$ cat config.mk
export PLATFORM = asap7
export DESIGN_NAME = axi4_lite_master
export DESIGN_NICKNAME = d
export VERILOG_FILES = /design/src/rtl/axi4_lite_pkg.sv /design/src/rtl/axi4_lite_master.sv
export SDC_FILE = /design/constraint.sdc
export NUM_CORES = 1
export LEC_CHECK = 0
export BUFFER_PORTS_ARGS = -buffer_cell BUFx3_ASAP7_75t_R
export CAP_MARGIN = 20
export CORE_MARGIN = 0.5
export CORE_UTILIZATION = 53
export CORNER = BC
export DETAILED_ROUTE_END_ITERATION = 10
export PLACE_DENSITY = 0.85
export SLEW_MARGIN = 20
export SYNTH_ARGS = -nofsm -noshare
export SYNTH_HDL_FRONTEND = slang
export SYNTH_SLANG_ARGS = --single-unit
$ cat constraint.sdc
# times in ps, capacitances in fF
create_clock -name ACLK -period 390 [get_ports ACLK]
set_input_delay 78 -clock ACLK [delete_from_list [all_inputs] [get_ports ACLK]]
set_output_delay 78 -clock ACLK [all_outputs]
set_load 1 [all_outputs]
$ cat src/rtl/axi4_lite_pkg.sv
// Shared types for the AXI4-Lite master: response codes and FSM state encoding.
package axi4_lite_pkg;

  typedef logic [1:0] resp_t;

  localparam resp_t RESP_OKAY   = 2'b00;
  localparam resp_t RESP_EXOKAY = 2'b01;
  localparam resp_t RESP_SLVERR = 2'b10;
  localparam resp_t RESP_DECERR = 2'b11;

  typedef enum logic [2:0] {
    IDLE = 3'd0,
    WR   = 3'd1,
    WR_B = 3'd2,
    RD_A = 3'd3,
    RD_R = 3'd4,
    RSP  = 3'd5
  } mst_state_t;

endpackage

$ cat src/rtl/axi4_lite_master.sv
// Single-outstanding AXI4-Lite master: one command in, one AXI transfer, one response out.
// Optional wait-state timeout enabled by defining AXI_MST_TIMEOUT_EN.
module axi4_lite_master
  import axi4_lite_pkg::*;
#(
  parameter int ADDR_W         = 32,
  parameter int TIMEOUT_CYCLES = 256
) (
  input  logic              ACLK,
  input  logic              ARESETn,
  input  logic              cmd_valid,
  output logic              cmd_ready,
  input  logic              cmd_write,
  input  logic [ADDR_W-1:0] cmd_addr,
  input  logic [31:0]       cmd_wdata,
  input  logic [3:0]        cmd_wstrb,
  output logic              rsp_valid,
  input  logic              rsp_ready,
  output logic              rsp_write,
  output logic [31:0]       rsp_rdata,
  output logic [1:0]        rsp_resp,
  output logic [ADDR_W-1:0] AWADDR,
  output logic              AWVALID,
  input  logic              AWREADY,
  output logic [31:0]       WDATA,
  output logic [3:0]        WSTRB,
  output logic              WVALID,
  input  logic              WREADY,
  input  logic [1:0]        BRESP,
  input  logic              BVALID,
  output logic              BREADY,
  output logic [ADDR_W-1:0] ARADDR,
  output logic              ARVALID,
  input  logic              ARREADY,
  input  logic [31:0]       RDATA,
  input  logic [1:0]        RRESP,
  input  logic              RVALID,
  output logic              RREADY
);

  mst_state_t state, state_n;
  logic aw_done, w_done, aw_done_n, w_done_n;
  logic cmd_hs, aw_hs, w_hs, b_hs, ar_hs, r_hs;
  logic tmo_hit, tmo;

  assign cmd_hs = cmd_valid && cmd_ready;
  assign aw_hs  = AWVALID && AWREADY;
  assign w_hs   = WVALID && WREADY;
  assign b_hs   = BVALID && BREADY;
  assign ar_hs  = ARVALID && ARREADY;
  assign r_hs   = RVALID && RREADY;

`ifdef AXI_MST_TIMEOUT_EN
  localparam int TMO_W = $clog2(TIMEOUT_CYCLES) + 1;
  logic [TMO_W-1:0] tcnt;
  logic             is_wait;

  assign is_wait = (state == WR) || (state == WR_B) || (state == RD_A) || (state == RD_R);
  assign tmo_hit = is_wait && (tcnt == TMO_W'(TIMEOUT_CYCLES - 1));

  // restarts on every state change so each wait phase gets the full budget
  always_ff @(posedge ACLK or negedge ARESETn)
    if (!ARESETn)               tcnt <= '0;
    else if (state_n != state)  tcnt <= '0;
    else if (is_wait)           tcnt <= tcnt + 1'b1;
`else
  assign tmo_hit = 1'b0 & (TIMEOUT_CYCLES > 0);
`endif

  always_comb begin
    state_n   = state;
    aw_done_n = aw_done;
    w_done_n  = w_done;
    tmo       = 1'b0;
    unique case (state)
      IDLE: begin
        aw_done_n = 1'b0;
        w_done_n  = 1'b0;
        if (cmd_hs) state_n = cmd_write ? WR : RD_A;
      end
      WR: begin
        aw_done_n = aw_done | aw_hs;
        w_done_n  = w_done | w_hs;
        if (aw_done_n && w_done_n) state_n = WR_B;
      end
      WR_B:    if (b_hs)      state_n = RSP;
      RD_A:    if (ar_hs)     state_n = RD_R;
      RD_R:    if (r_hs)      state_n = RSP;
      RSP:     if (rsp_ready) state_n = IDLE;
      default: state_n = IDLE;
    endcase
    if (tmo_hit && state_n == state) begin
      state_n = RSP;
      tmo     = 1'b1;
    end
  end

  // every output is a register derived from the next state, so no VALID
  // ever follows a READY combinationally
  always_ff @(posedge ACLK or negedge ARESETn) begin
    if (!ARESETn) begin
      state     <= IDLE;
      aw_done   <= 1'b0;
      w_done    <= 1'b0;
      cmd_ready <= 1'b0;
      rsp_valid <= 1'b0;
      rsp_write <= 1'b0;
      rsp_rdata <= '0;
      rsp_resp  <= RESP_OKAY;
      AWADDR    <= '0;
      AWVALID   <= 1'b0;
      WDATA     <= '0;
      WSTRB     <= '0;
      WVALID    <= 1'b0;
      BREADY    <= 1'b0;
      ARADDR    <= '0;
      ARVALID   <= 1'b0;
      RREADY    <= 1'b0;
    end else begin
      state     <= state_n;
      aw_done   <= aw_done_n;
      w_done    <= w_done_n;
      cmd_ready <= (state_n == IDLE);
      rsp_valid <= (state_n == RSP);
      AWVALID   <= (state_n == WR) && !aw_done_n;
      WVALID    <= (state_n == WR) && !w_done_n;
      BREADY    <= (state_n == WR_B);
      ARVALID   <= (state_n == RD_A);
      RREADY    <= (state_n == RD_R);
      if (cmd_hs) begin
        rsp_write <= cmd_write;
        if (cmd_write) begin
          AWADDR <= cmd_addr;
          WDATA  <= cmd_wdata;
          WSTRB  <= cmd_wstrb;
        end else begin
          ARADDR <= cmd_addr;
        end
      end
      if (state_n == RSP && state != RSP) begin
        if (tmo) begin
          rsp_resp  <= RESP_DECERR;
          rsp_rdata <= '0;
        end else if (state == WR_B) begin
          rsp_resp  <= BRESP;
          rsp_rdata <= '0;
        end else begin
          rsp_resp  <= RRESP;
          rsp_rdata <= RDATA;
        end
      end
    end
  end

endmodule

Word level (Yosys, flattened, before mapping)
Cells that the tools add are included.
- input bits: 114
- bits in registers: 147
- output and inout port bits: 142
- word-level logic and storage cells: 59
- muxes and demuxes: 12
- reductions and logical operators: 16
- bitwise operators: 3
- equal/unequal tests: 11
- operators by type and width (kind ; number):
    32-bit two-way mux ; 1
    3-bit two-way mux ; 6
    3-bit case mux with 6 select lines ; 1
    3-bit by 2-bit equality test with 1-bit output (second input constant) ; 4
    3-bit equality test (second input constant) ; 4
    1-bit logical AND ; 10
    3-bit by 1-bit equality test with 1-bit output (second input constant) ; 2
    3-bit zero test ; 2
    2-bit two-way mux ; 2
    1-bit case mux with 2 select lines ; 2
    2-bit AND reduction ; 2
    3-bit inequality test (second input constant) ; 1
    1-bit zero test ; 2
    1-bit bitwise OR ; 2
    1-bit inverter ; 1

Depth between registers and ports, before layout
Gate-level depths: netlist (run 1).
- word-level depth: 7
- mapped depth: 9
- mapped depth without buffers: 6

Worst setup path after synthesis (run 1)
No wires, ideal clock.
- kind: input to register
- from: input port AWREADY
- to: register rsp_rdata[10]
- library setup time: 14.6 ps
- buffers on the path: 1
- required time: 375.4 ps
- setup slack: 159.8 ps
- data arrival time: 215.6 ps
- stages on the path: 7
- cell sequence: INVx1 -> OA21x2 -> OA21x2 -> OR4x2 -> NAND3x2 -> BUFx4f -> AO21x2
- word-level cells in the longest chain between the ends: 7
- RTL lines (what ; RTL line ; text):
    from (decl) ; axi4_lite_master.sv:24 ; input logic AWREADY,
    1-bit logical AND ; axi4_lite_master.sv:47 ; assign aw_hs = AWVALID && AWREADY;
    1-bit bitwise OR ; axi4_lite_master.sv:82 ; aw_done_n = aw_done | aw_hs;
    1-bit logical AND ; axi4_lite_master.sv:84 ; if (aw_done_n && w_done_n) state_n = WR_B;
    3-bit two-way mux ; axi4_lite_master.sv:84 ;
    3-bit case mux with 6 select lines ; axi4_lite_master.sv:75 ; unique case (state)
    3-bit equality test ; axi4_lite_master.sv:140 ; if (state_n == RSP && state != RSP) begin
    1-bit logical AND ; axi4_lite_master.sv:140 ;
    to (signal assigned) ; axi4_lite_master.sv:143 ; rsp_rdata <= '0;
    to (signal assigned) ; axi4_lite_master.sv:146 ; rsp_rdata <= '0;
    to (signal assigned) ; axi4_lite_master.sv:149 ; rsp_rdata <= RDATA;
    to (decl) ; axi4_lite_master.sv:20 ; output logic [31:0] rsp_rdata,
No other way between the ends.
A chain may end at the register's enable or synchronous reset.

Final worst setup path (run 1)
- from: register state[0]
- to: register rsp_rdata[29]
- word-level cells in the longest chain between the ends: 4
- elaborated cells between the ends (all ways): 17
- those cells by class: 7 x eq/ne; 8 x mux; 2 x reduce/logical
- RTL lines (what ; RTL line ; text):
    from (decl) ; axi4_lite_master.sv:41 ; mst_state_t state, state_n;
    from (signal assigned) ; axi4_lite_master.sv:120 ; state <= state_n;
    3-bit equality test, or another cell as far along ; axi4_lite_master.sv:75 ;
    3-bit case mux with 6 select lines ; axi4_lite_master.sv:75 ;
    3-bit equality test ; axi4_lite_master.sv:140 ;
    1-bit logical AND ; axi4_lite_master.sv:140 ;
Parallel ways exist; a longest one is shown, timed or not.

==> metrics.csv, run 1 <==
metric,value,unit
wl_final,2012,um
synth_seq_area_share,58.15,%
cts.clk_slew.worst_paths,14,ps
gr-usage-all-layers,11.84,%
hp-class,input pin to async pin,
final_critical_path_setup_slack,76.18,ps
synth.ff_latch_count,147,
cts-hold-fix-buffers,0,
numCtsBuffers,17,
gp_congestion,0.5679,
cp_slowest_cell,NAND3x2_ASAP7_75t_R,
clk_root_buffer_cell,BUFx4_ASAP7_75t_R,
syn-instance-count,658,
nets,1160,
power.static_leakage,63.21,nW
final_hold_viol_count,0,
drive_above_1_share,38.81,%
io_buffer_count,255,
design.die.area,208.7,sq um
final.setup_skew,3.690,ps
ys.warnings.count,1,
antenna_violating_nets_post_route,0,
max_freq,3187,MHz
period_minus_slack,313.8,ps
largest_area_contributor_in_the_synthesized_netlist,DFFASRHQNx1_ASAP7_75t_R,
detailedPlacementHpwl,1470,um
worst-slew-pin-transition,184.4,ps
post-route-drc-count,0,
synth.avg_cell_area,0.1456,sq um
status,"complete, no violations",
global_route_congestion_overflow_total,0,
routed_via_density,6.321,
initial_utilization,54.09,%
synth_top_area_share,58.15,%
boundaryPins,256,
die_h,14.45,um
final_slew_viol_count,0,
crit_fanout,41,
startpoint,state[0]$_DFF_PN0_,
die_width,14.45,um
placement_rows,49,
placement.setup.worst_slack,71.42,ps
worst_r2r_startpoint,state[0]$_DFF_PN0_,
synthesis.area,95.83,sq um
maxSlewHeadroom,42.39,%
power-per-cell-area,22230,mW/mm^2
insertedDiodeCount,0,
num_vias,7313,
final.period_utilization,80.47,%
ys_top_cells_by_area,"DFFASRHQNx1_ASAP7_75t_R, AO21x1_ASAP7_75t_R, INVx1_ASAP7_75t_R",
wire_per_inst,1.739,um
syn2layout_area_growth,36.00,%
grt_first_pass_wirelength,3199,um
cts_tree,done,
worstSkewPairLatency,62,ps
worstPathArrival,360,ps
cp_cell_sequence,AND3x1 > AO32x1 > OR4x2 > NAND3x2 > AO21x2,
first_global_vias,6795,
finalSetupViolations,0,
grt_max_degree,75,
timing.critical_path.from_type,flip-flop,
cp_slowest_stage_delay,72,ps
vdd.ir_drop.worst,6.861,mV
initialDrtViolationCount,218,
quantity_of_gates_resized_following_cts,0,
post_synth_num_cell_types,28,
criticalPathCategory,flip-flop to flip-flop,
ctsHtreeMaxLevel,4,
drt-pass1-iter-count,3,
worst_path_required_time,436,ps
fp.coreArea,177.2,sq um
tns,0,ps
max-cap-violations,0,
clock_sink_count,147,
endpoint_kind,flip-flop,
clk_path_buf_depth,2,
post_cts.repair.setup_buffers,0,
setup_repair_after_global_routing_missed_its_margin,no,
synthesized netlist by cell type:
library cell and count:
AND2x2_ASAP7_75t_R 69, AND3x1_ASAP7_75t_R 8, AND4x1_ASAP7_75t_R 4, AND5x1_ASAP7_75t_R 35, AO21x1_ASAP7_75t_R 103, AO21x2_ASAP7_75t_R 29
AO32x1_ASAP7_75t_R 3, AOI21x1_ASAP7_75t_R 3, BUFx2_ASAP7_75t_R 29, BUFx3_ASAP7_75t_R 8, BUFx4f_ASAP7_75t_R 2, BUFx6f_ASAP7_75t_R 3
DFFASRHQNx1_ASAP7_75t_R 147, INVx1_ASAP7_75t_R 152, INVx2_ASAP7_75t_R 2, INVx4_ASAP7_75t_R 1, NAND2x1_ASAP7_75t_R 8, NAND3x2_ASAP7_75t_R 1
NOR2x1_ASAP7_75t_R 34, NOR3x1_ASAP7_75t_R 1, NOR3x2_ASAP7_75t_R 1, OA21x2_ASAP7_75t_R 5, OA33x2_ASAP7_75t_R 1, OAI21x1_ASAP7_75t_R 1
OR2x2_ASAP7_75t_R 3, OR3x1_ASAP7_75t_R 3, OR4x2_ASAP7_75t_R 1, TIEHIx1_ASAP7_75t_R 1
kinds of logic after synthesis:
logic type,synth area share [%]
AOI/OAI and AO/OA,14.03
and+or+nand+nor,16.99
other,0.04564
DFF,58.15
buffers and inverters,10.79
through the flow:
stage / power (mW) / instances / hold slack, ps / utilization [%] / cell area (sq um)
global route: 2.989 / 1157 / 22.03 / 73.56 / 130.3
floorplan: 1.864 / 804 / 37.07 / - / 102.2
finish: 2.898 / 1157 / 22.93 / 73.56 / 130.3
CTS: 2.903 / 1156 / 26.97 / 73.38 / 130.0
detailed placement: 2.354 / 1124 / 38.68 / 70.48 / 124.9
global placement: 2.339 / 1124 / 38.46 / 70.48 / 124.9
layer usage:
metal / wire [um] / vias to the layer above / global-route usage, %
M7: 0 / - / 0
M1: - / 2698 / -
M3: 951 / 671 / 22.63
M4: 273 / 172 / 4.175
M2: 672 / 3772 / 27.61
M6: 0 / 0 / 0
M5: 114 / 0 / 4.595
final timing paths:
| check | depth (start not counted) | to | slack, ps |
|---|---|---|---|
| setup / recovery | 5 | rsp_rdata[29]$_DFFE_PN0P_ | 76 |
| max in group asynchronous | 3 | ARADDR[20]$_DFFE_PN0P_ | 249 |
| hold reg to reg | 1 | rsp_write$_DFFE_PN0P_ | 39 |
| min in group ACLK | 2 | ARADDR[15]$_DFFE_PN0P_ | 28 |
| hold / removal | 1 | WDATA[8]$_DFFE_PN0P_ | 23 |
| setup reg to reg | 5 | rsp_rdata[29]$_DFFE_PN0P_ | 76 |
cells in the final DEF, fill, tap and decap left out, types with 4 or more instances in the layout:
| cell type | count |
|---|---|
| BUFx3_ASAP7_75t_R | 261 |
| INVx1_ASAP7_75t_R | 152 |
| DFFASRHQNx1_ASAP7_75t_R | 147 |
| TIEHIx1_ASAP7_75t_R | 147 |
| AO21x1_ASAP7_75t_R | 103 |
| AND2x2_ASAP7_75t_R | 69 |
| AND5x1_ASAP7_75t_R | 35 |
| NOR2x1_ASAP7_75t_R | 34 |
| AO21x2_ASAP7_75t_R | 29 |
| BUFx10_ASAP7_75t_R | 16 |
| NAND2x1_ASAP7_75t_R | 8 |
| INVx4_ASAP7_75t_R | 7 |
| AND3x1_ASAP7_75t_R | 7 |
| OA21x2_ASAP7_75t_R | 5 |
| AND4x1_ASAP7_75t_R | 4 |
layout make-up:
cell class	instances	area (sq um)
clock buffers	22	4.257
well taps	98	2.858
flip-flops and latches	147	55.72
fillers	870	46.85
clock inverters	10	0.8748
repair buffers	265	23.59
inverters	155	6.853
multi-input cells	313	29.74
tie cells	147	6.430
sequential cells by signal, summed over array words and instances (netlist names), 2 cells and up:
register,cells
rsp_rdata,32
WSTRB,4
WDATA,32
state,3
ARADDR,32
AWADDR,32
rsp_resp,2
power by group:
group	leakage [nW]	internal (mW)	switching [mW]	total [mW]
registers	16.5	0.935	0.124	1.06
logic	42.1	0.689	0.601	1.29
clock network	4.66	0.317	0.231	0.549
critical path, delay by kind of cell, from the launching register on:
| kind | cells | cell delay [ps] |
|---|---|---|
| flops | 1 | 66 |
| simple gates | 3 | 165 |
| compound gates | 2 | 53 |
(Power assumes the default switching activity.)
==> inputs of run 2 (changes only) <==
--- a/config.mk
+++ b/config.mk
@@ -8,10 +8,10 @@
 export BUFFER_PORTS_ARGS = -buffer_cell BUFx3_ASAP7_75t_R
 export CAP_MARGIN = 20
 export CORE_MARGIN = 0.5
-export CORE_UTILIZATION = 53
+export CORE_UTILIZATION = 52
 export CORNER = BC
 export DETAILED_ROUTE_END_ITERATION = 10
-export PLACE_DENSITY = 0.85
+export PLACE_DENSITY = 0.83
 export SLEW_MARGIN = 20
 export SYNTH_ARGS = -nofsm -noshare
 export SYNTH_HDL_FRONTEND = slang
==> constraint.sdc (replaced) <==
# times in ps, capacitances in fF
create_clock -name ACLK -period 325 [get_ports ACLK]
set_input_delay 65 -clock ACLK [delete_from_list [all_inputs] [get_ports ACLK]]
set_output_delay 65 -clock ACLK [all_outputs]
set_load 1 [all_outputs]
==> run 2 against run 1 <==
  * Die area is 1.8% higher
  * Clock skew is 1.3 ps higher
  * Final cell count is 0.26% higher
  * Largest power group unchanged
  * Routed wire length is 0.35% higher
  * Total power is 19% higher
  * Clock power is 11% higher
  * Via count is 2.0% lower
==> metrics.csv, run 2 (synthesis gave the netlist of run 1 again) <==
metric,value,unit
post-route-drc-count,0,
worstPathArrival,313,ps
fin_util,71.25,%
wl_final,2019,um
initialDrtViolationCount,192,
quantity_of_gates_resized_following_cts,0,
tns,0,ps
grt_max_degree,69,
setup_repair_after_global_routing_missed_its_margin,no,
max_freq,3877,MHz
maxSlewHeadroom,61.39,%
gr-usage-all-layers,11.66,%
path_delay_family,simple AND/OR/NAND/NOR gates,
global_route_congestion_overflow_total,0,
final_critical_path_setup_slack,67.07,ps
vdd.ir_drop.worst,7.228,mV
final.setup_skew,4.954,ps
clock_sink_count,147,
antenna_violating_nets_post_route,0,
criticalPathCategory,flip-flop to flip-flop,
power-per-cell-area,26460,mW/mm^2
cts-hold-fix-buffers,0,
final_hold_viol_count,0,
cp_cell_sequence,AND3x1 > AO32x1 > OR4x2 > BUFx3 > AND5x1 > AO21x2,
insertedDiodeCount,0,
worst-slew-pin-transition,123.6,ps
first_global_vias,6771,
final.period_utilization,79.36,%
numCtsBuffers,17,
placement_rows,50,
num_vias,7169,
period_minus_slack,257.9,ps
cp_slowest_stage_delay,66,ps
placement.setup.worst_slack,72.44,ps
layout_commonest_cell,BUFx3_ASAP7_75t_R,
post_cts.repair.setup_buffers,0,
syn2layout_area_growth,35.49,%
finalSetupViolations,0,
drt-pass1-iter-count,4,
cts.clk_slew.worst_paths,14,ps
final_slew_viol_count,0,
drive_above_1_share,38.87,%
max-cap-violations,0,
nets,1162,
timing.critical_path.buf_inv,1,
routed_via_density,6.180,
clk_path_buf_depth,2,
die_width,14.58,um
endpoint_kind,flip-flop,
wire_per_inst,1.741,um
worst_path_required_time,380,ps
gr-usage-m3,21.95,%
timing.critical_path.from_type,flip-flop,
die_h,14.58,um
global_routing_usage_on_m4,4.175,%
startpoint,state[0]$_DFF_PN0_,
boundaryPins,256,
cp_slowest_cell,DFFASRHQNx1_ASAP7_75t_R,
initial_utilization,52.58,%
cts_tree,done,
hold_slack,6.539,ps
gp_congestion,0.5683,
worst_r2r_startpoint,state[0]$_DFF_PN0_,
grt_busiest_layer,M2,
crit_fanout,40,
ctsHtreeMaxLevel,4,
clk_root_buffer_cell,BUFx4_ASAP7_75t_R,
global_route.usage.m2,27.01,%
io_buffer_count,255,
power.static_leakage,62.65,nW
dp_cells,1129,
fp.coreArea,182.3,sq um
hp-class,input pin to async pin,
detailedPlacementHpwl,1493,um
grt_first_pass_wirelength,3166,um
status,"complete, no violations",
worstSkewPairLatency,62,ps
most_frequent_cells_in_the_layout,"BUFx3_ASAP7_75t_R, INVx1_ASAP7_75t_R, DFFASRHQNx1_ASAP7_75t_R, TIEHIx1_ASAP7_75t_R, AO21x1_ASAP7_75t_R",
final_cell_count_no_fill,1160,
design.die.area,212.4,sq um
==> run 2: changes by cell type in the layout (fill, tap and decap cells not counted), sizes merged <==
cell / delta
INV: +1
==> run 2: power by group <==
part | leakage (nW) | switching (mW) | total, mW | internal [mW]
Clock | 4.16 | 0.279 | 0.611 | 0.332
Combinational | 42.0 | 0.724 | 1.55 | 0.830
Sequential | 16.5 | 0.148 | 1.27 | 1.12
Total | 62.6 | 1.15 | 3.44 | 2.28
==> run 2: worst paths after layout <==
| kind | to | slack (ps) | cells after the start |
|---|---|---|---|
| min reg2reg | rsp_write$_DFFE_PN0P_ | 39 | 1 |
| max reg2reg | rsp_rdata[5]$_DFFE_PN0P_ | 67 | 6 |
| max | rsp_rdata[5]$_DFFE_PN0P_ | 67 | 6 |
| min in group ACLK | ARADDR[30]$_DFFE_PN0P_ | 16 | 2 |
| min | WDATA[4]$_DFFE_PN0P_ | 7 | 1 |
| max in group asynchronous | ARADDR[13]$_DFFE_PN0P_ | 246 | 2 |
==> run 2: through the flow <==
stage	instance area, sq um	power [mW]
global route	129.8	3.543
detailed placement	125.2	2.834
CTS	129.8	3.443
floorplan	102.2	2.236
finish	129.8	3.435
global placement	125.2	2.821
==> run 2: routing by layer <==
| metal | vias up | wire length [um] |
|---|---|---|
| M4 | 160 | 269 |
| M6 | 0 | 0 |
| M7 | - | 0 |
| M5 | 0 | 122 |
| M1 | 2700 | - |
| M2 | 3701 | 676 |
| M3 | 608 | 950 |
==> run 2: final cells by class <==
cell class / instances / area [sq um]
clock buffer: 20 / 3.689
clock inverter: 11 / 0.9623
fill: 943 / 52.40
inverter: 155 / 6.853
multi-input combinational: 313 / 29.74
sequential: 147 / 55.72
tap: 100 / 2.916
tie: 147 / 6.430
timing repair buffer: 267 / 23.53
==> inputs of run 3 (changes only) <==
--- a/config.mk
+++ b/config.mk
@@ -5,10 +5,11 @@
 export SDC_FILE = /design/constraint.sdc
 export NUM_CORES = 1
 export LEC_CHECK = 0
+export ABC_AREA = 1
 export BUFFER_PORTS_ARGS = -buffer_cell BUFx3_ASAP7_75t_R
 export CAP_MARGIN = 20
 export CORE_MARGIN = 0.5
-export CORE_UTILIZATION = 52
+export CORE_UTILIZATION = 53
 export CORNER = BC
 export DETAILED_ROUTE_END_ITERATION = 10
 export PLACE_DENSITY = 0.83
==> constraint.sdc (replaced) <==
# times in ps, capacitances in fF
create_clock -name ACLK -period 240 [get_ports ACLK]
set_input_delay 48 -clock ACLK [delete_from_list [all_inputs] [get_ports ACLK]]
set_output_delay 48 -clock ACLK [all_outputs]
set_load 1 [all_outputs]
==> run 3 against run 2 <==
  * Clock skew shrank 0.63 ps
  * Worst setup slack lost 62 ps
  * Highest routed layer unchanged
  * Sequential cell count is the same
  * First-iteration DRC count shrank 0.52%
  * Global-route usage grew 0.29 points
  * Combinational power grew 66%
  * Critical path depth grew 4
  * Routed wire length grew 13%
==> metrics.csv, run 3 <==
metric,value,unit
max-cap-violations,0,
vdd.ir_drop.worst,11.55,mV
dp_cells,1237,
nets,1339,
initial_utilization,53.94,%
final.setup_skew,4.329,ps
endpoint_kind,flip-flop,
synth.ff_latch_count,147,
setup_repair_after_global_routing_missed_its_margin,yes,
hp-class,input pin to async pin,
largest_area_contributor_in_the_synthesized_netlist,DFFASRHQNx1_ASAP7_75t_R,
gr-usage-all-layers,11.95,%
wl_m3,1113,um
io_buffer_count,255,
worstPathArrival,284,ps
final_hold_viol_count,0,
worst_r2r_startpoint,state[1]$_DFF_PN0_,
finalSetupViolations,0,
final_slew_viol_count,0,
cp_slowest_stage_delay,51,ps
top_routing_layer_used,M5,
design.die.area,239.9,sq um
cp_cell_sequence,BUFx3 > NOR2x2 > NAND3x2 > NAND2x2 > NOR2x2 > OAI21x1 > NOR2x2 > BUFx6f > NAND3x2 > NAND2x2,
timing.critical_path.from_type,flip-flop,
crit_top_cell,NOR2x2_ASAP7_75t_R,
synth-main-ff-cell,DFFASRHQNx1_ASAP7_75t_R,
design_power_total,5.225,mW
first_global_vias,7681,
post_synth_num_cell_types,23,
path_delay_family,simple AND/OR/NAND/NOR gates,
fp.coreArea,206.3,sq um
timing.critical_path.buf_inv,2,
power.static_leakage,81.00,nW
worst_path_required_time,288,ps
insertedDiodeCount,0,
wire_per_inst,1.701,um
post-route-drc-count,0,
m4RoutedLength,315,um
cts_tree,done,
wl_final,2285,um
synthesis.area,111.3,sq um
rr_endpoint,rsp_rdata[15]$_DFFE_PN0P_,
layout_commonest_cell,BUFx3_ASAP7_75t_R,
maxSlewHeadroom,41.54,%
synth.top_cells.by_count,"INVx1_ASAP7_75t_R, DFFASRHQNx1_ASAP7_75t_R, NOR2x1_ASAP7_75t_R, AO21x1_ASAP7_75t_R, OAI21x1_ASAP7_75t_R",
numCtsBuffers,17,
worst-slew-pin-transition,187.1,ps
synth_top_area_share,50.07,%
wl_m2,767,um
most_repeated_cell_in_the_gate_level_netlist_after_synthesis,INVx1_ASAP7_75t_R,
cts.clk_slew.worst_paths,13,ps
worstSkewPairLatency,63,ps
clk_path_buf_depth,2,
synth-async-reset-ratio,100.0,%
antenna_violating_nets_post_route,0,
fillers,930,
rrSetupSlack,5,ps
ctsHtreeMaxLevel,4,
final_design_area_no_fill,155.1,sq um
grt_first_pass_wirelength,3779,um
placement_rows,53,
final_cell_count_no_fill,1343,
criticalPathCategory,flip-flop to flip-flop,
status,"complete, no violations",
dpl-instance-area,143.3,sq um
power-per-cell-area,33690,mW/mm^2
boundaryPins,256,
period_minus_slack,235.2,ps
syn2layout_area_growth,39.37,%
gp_congestion,0.5683,
max_freq,4252,MHz
drt-pass1-iter-count,4,
grt_max_degree,65,
ys.warnings.count,1,
ff2ff_path_depth,10,
num_vias,7923,
synth.avg_cell_area,0.1514,sq um
die_width,15.49,um
synth_seq_area_share,50.07,%
clk_root_buffer_cell,BUFx4_ASAP7_75t_R,
ys_top_cells_by_area,"DFFASRHQNx1_ASAP7_75t_R, NAND3x2_ASAP7_75t_R, NOR2x1_ASAP7_75t_R",
final.period_utilization,98.00,%
clock_sink_count,147,
most_frequent_cells_in_the_layout,"BUFx3_ASAP7_75t_R, INVx1_ASAP7_75t_R, DFFASRHQNx1_ASAP7_75t_R, TIEHIx1_ASAP7_75t_R, NOR2x1_ASAP7_75t_R",
detailedPlacementHpwl,1645,um
routed_via_density,5.899,
global_route_congestion_overflow_total,0,
hold_slack,1.759,ps
crit_fanout,6,
initialDrtViolationCount,191,
cp_slowest_cell,DFFASRHQNx1_ASAP7_75t_R,
die_h,15.49,um
drive_above_1_share,40.91,%
syn-instance-count,735,
[run 3: per-layer routing]
layer / vias to the layer above / track usage (%)
M1: 3012 / -
M2: 4145 / 28.09
M3: 642 / 23.18
M4: 124 / 4.860
M5: 0 / 3.068
M6: 0 / 0
M7: - / 0
[run 3: repair_timing]
item,4_1_cts,5_1_grt
setup buffers,0,6
pin swaps,0,6
gates resized for setup,1,10
hold buffers,69,0
hold endpoints to repair,131,0
endpoints found under the setup margin,6,27
[run 3: cells by family after synthesis]
logic type,count (synthesis),share of synthesized area [%]
AND/OR/NAND/NOR,244,27.83
buffers and inverters,198,9.564
flip-flops,147,50.07
AO/OA/AOI/OAI,145,12.50
other,1,0.03930
[run 3: final cells by class]
cell class / count / area, sq um / area share, %
Sequential cell: 147 / 55.72 / 35.93
Multi-Input combinational cell: 389 / 45.18 / 29.13
Timing Repair Buffer: 364 / 31.97 / 20.61
Inverter: 159 / 7.042 / 4.540
Tie cell: 147 / 6.430 / 4.146
Clock buffer: 17 / 3.368 / 2.171
Tap cell: 106 / 3.091 / 1.993
Clock inverter: 14 / 2.289 / 1.476
[run 3: per-stage QoR]
step,TNS [ps],utilization [%],setup slack [ps]
2_1_floorplan,-215.9,-,-7.681
3_3_place_gp,0,69.47,7.573
3_5_place_dp,0,69.47,5.003
4_1_cts,0,74.67,0.2579
5_1_grt,-35.33,75.17,-2.435
6_report,0,75.17,4.794
[run 3: where the power goes]
group | switching, mW | total [mW] | internal (mW) | leakage, nW
registers | 0.287 | 1.80 | 1.51 | 16.7
logic | 1.23 | 2.57 | 1.34 | 60.0
clock network | 0.419 | 0.858 | 0.439 | 4.35
[run 3: how the worst max path moves through the flow]
stage / from / slack, ps / to / cells after the start
2_1_floorplan: state[1]$_DFF_PN0_ / -8 / rsp_rdata[12]$_DFFE_PN0P_ / 10
3_3_place_gp: state[1]$_DFF_PN0_ / 8 / rsp_rdata[15]$_DFFE_PN0P_ / 10
3_5_place_dp: state[1]$_DFF_PN0_ / 5 / rsp_rdata[15]$_DFFE_PN0P_ / 10
4_1_cts: state[1]$_DFF_PN0_ / 0.3 / rsp_rdata[22]$_DFFE_PN0P_ / 10
5_1_grt: state[1]$_DFF_PN0_ / -2 / rsp_rdata[18]$_DFFE_PN0P_ / 10
6_report: state[1]$_DFF_PN0_ / 5 / rsp_rdata[15]$_DFFE_PN0P_ / 10
[run 3: worst register-to-register path, delay by kind of cell (launching register included)]
family / cells / stage delay (ps)
AOI/OAI and AO/OA: 1 / 16
buffers and inverters: 2 / 49
DFF: 1 / 51
and+or+nand+nor: 7 / 107
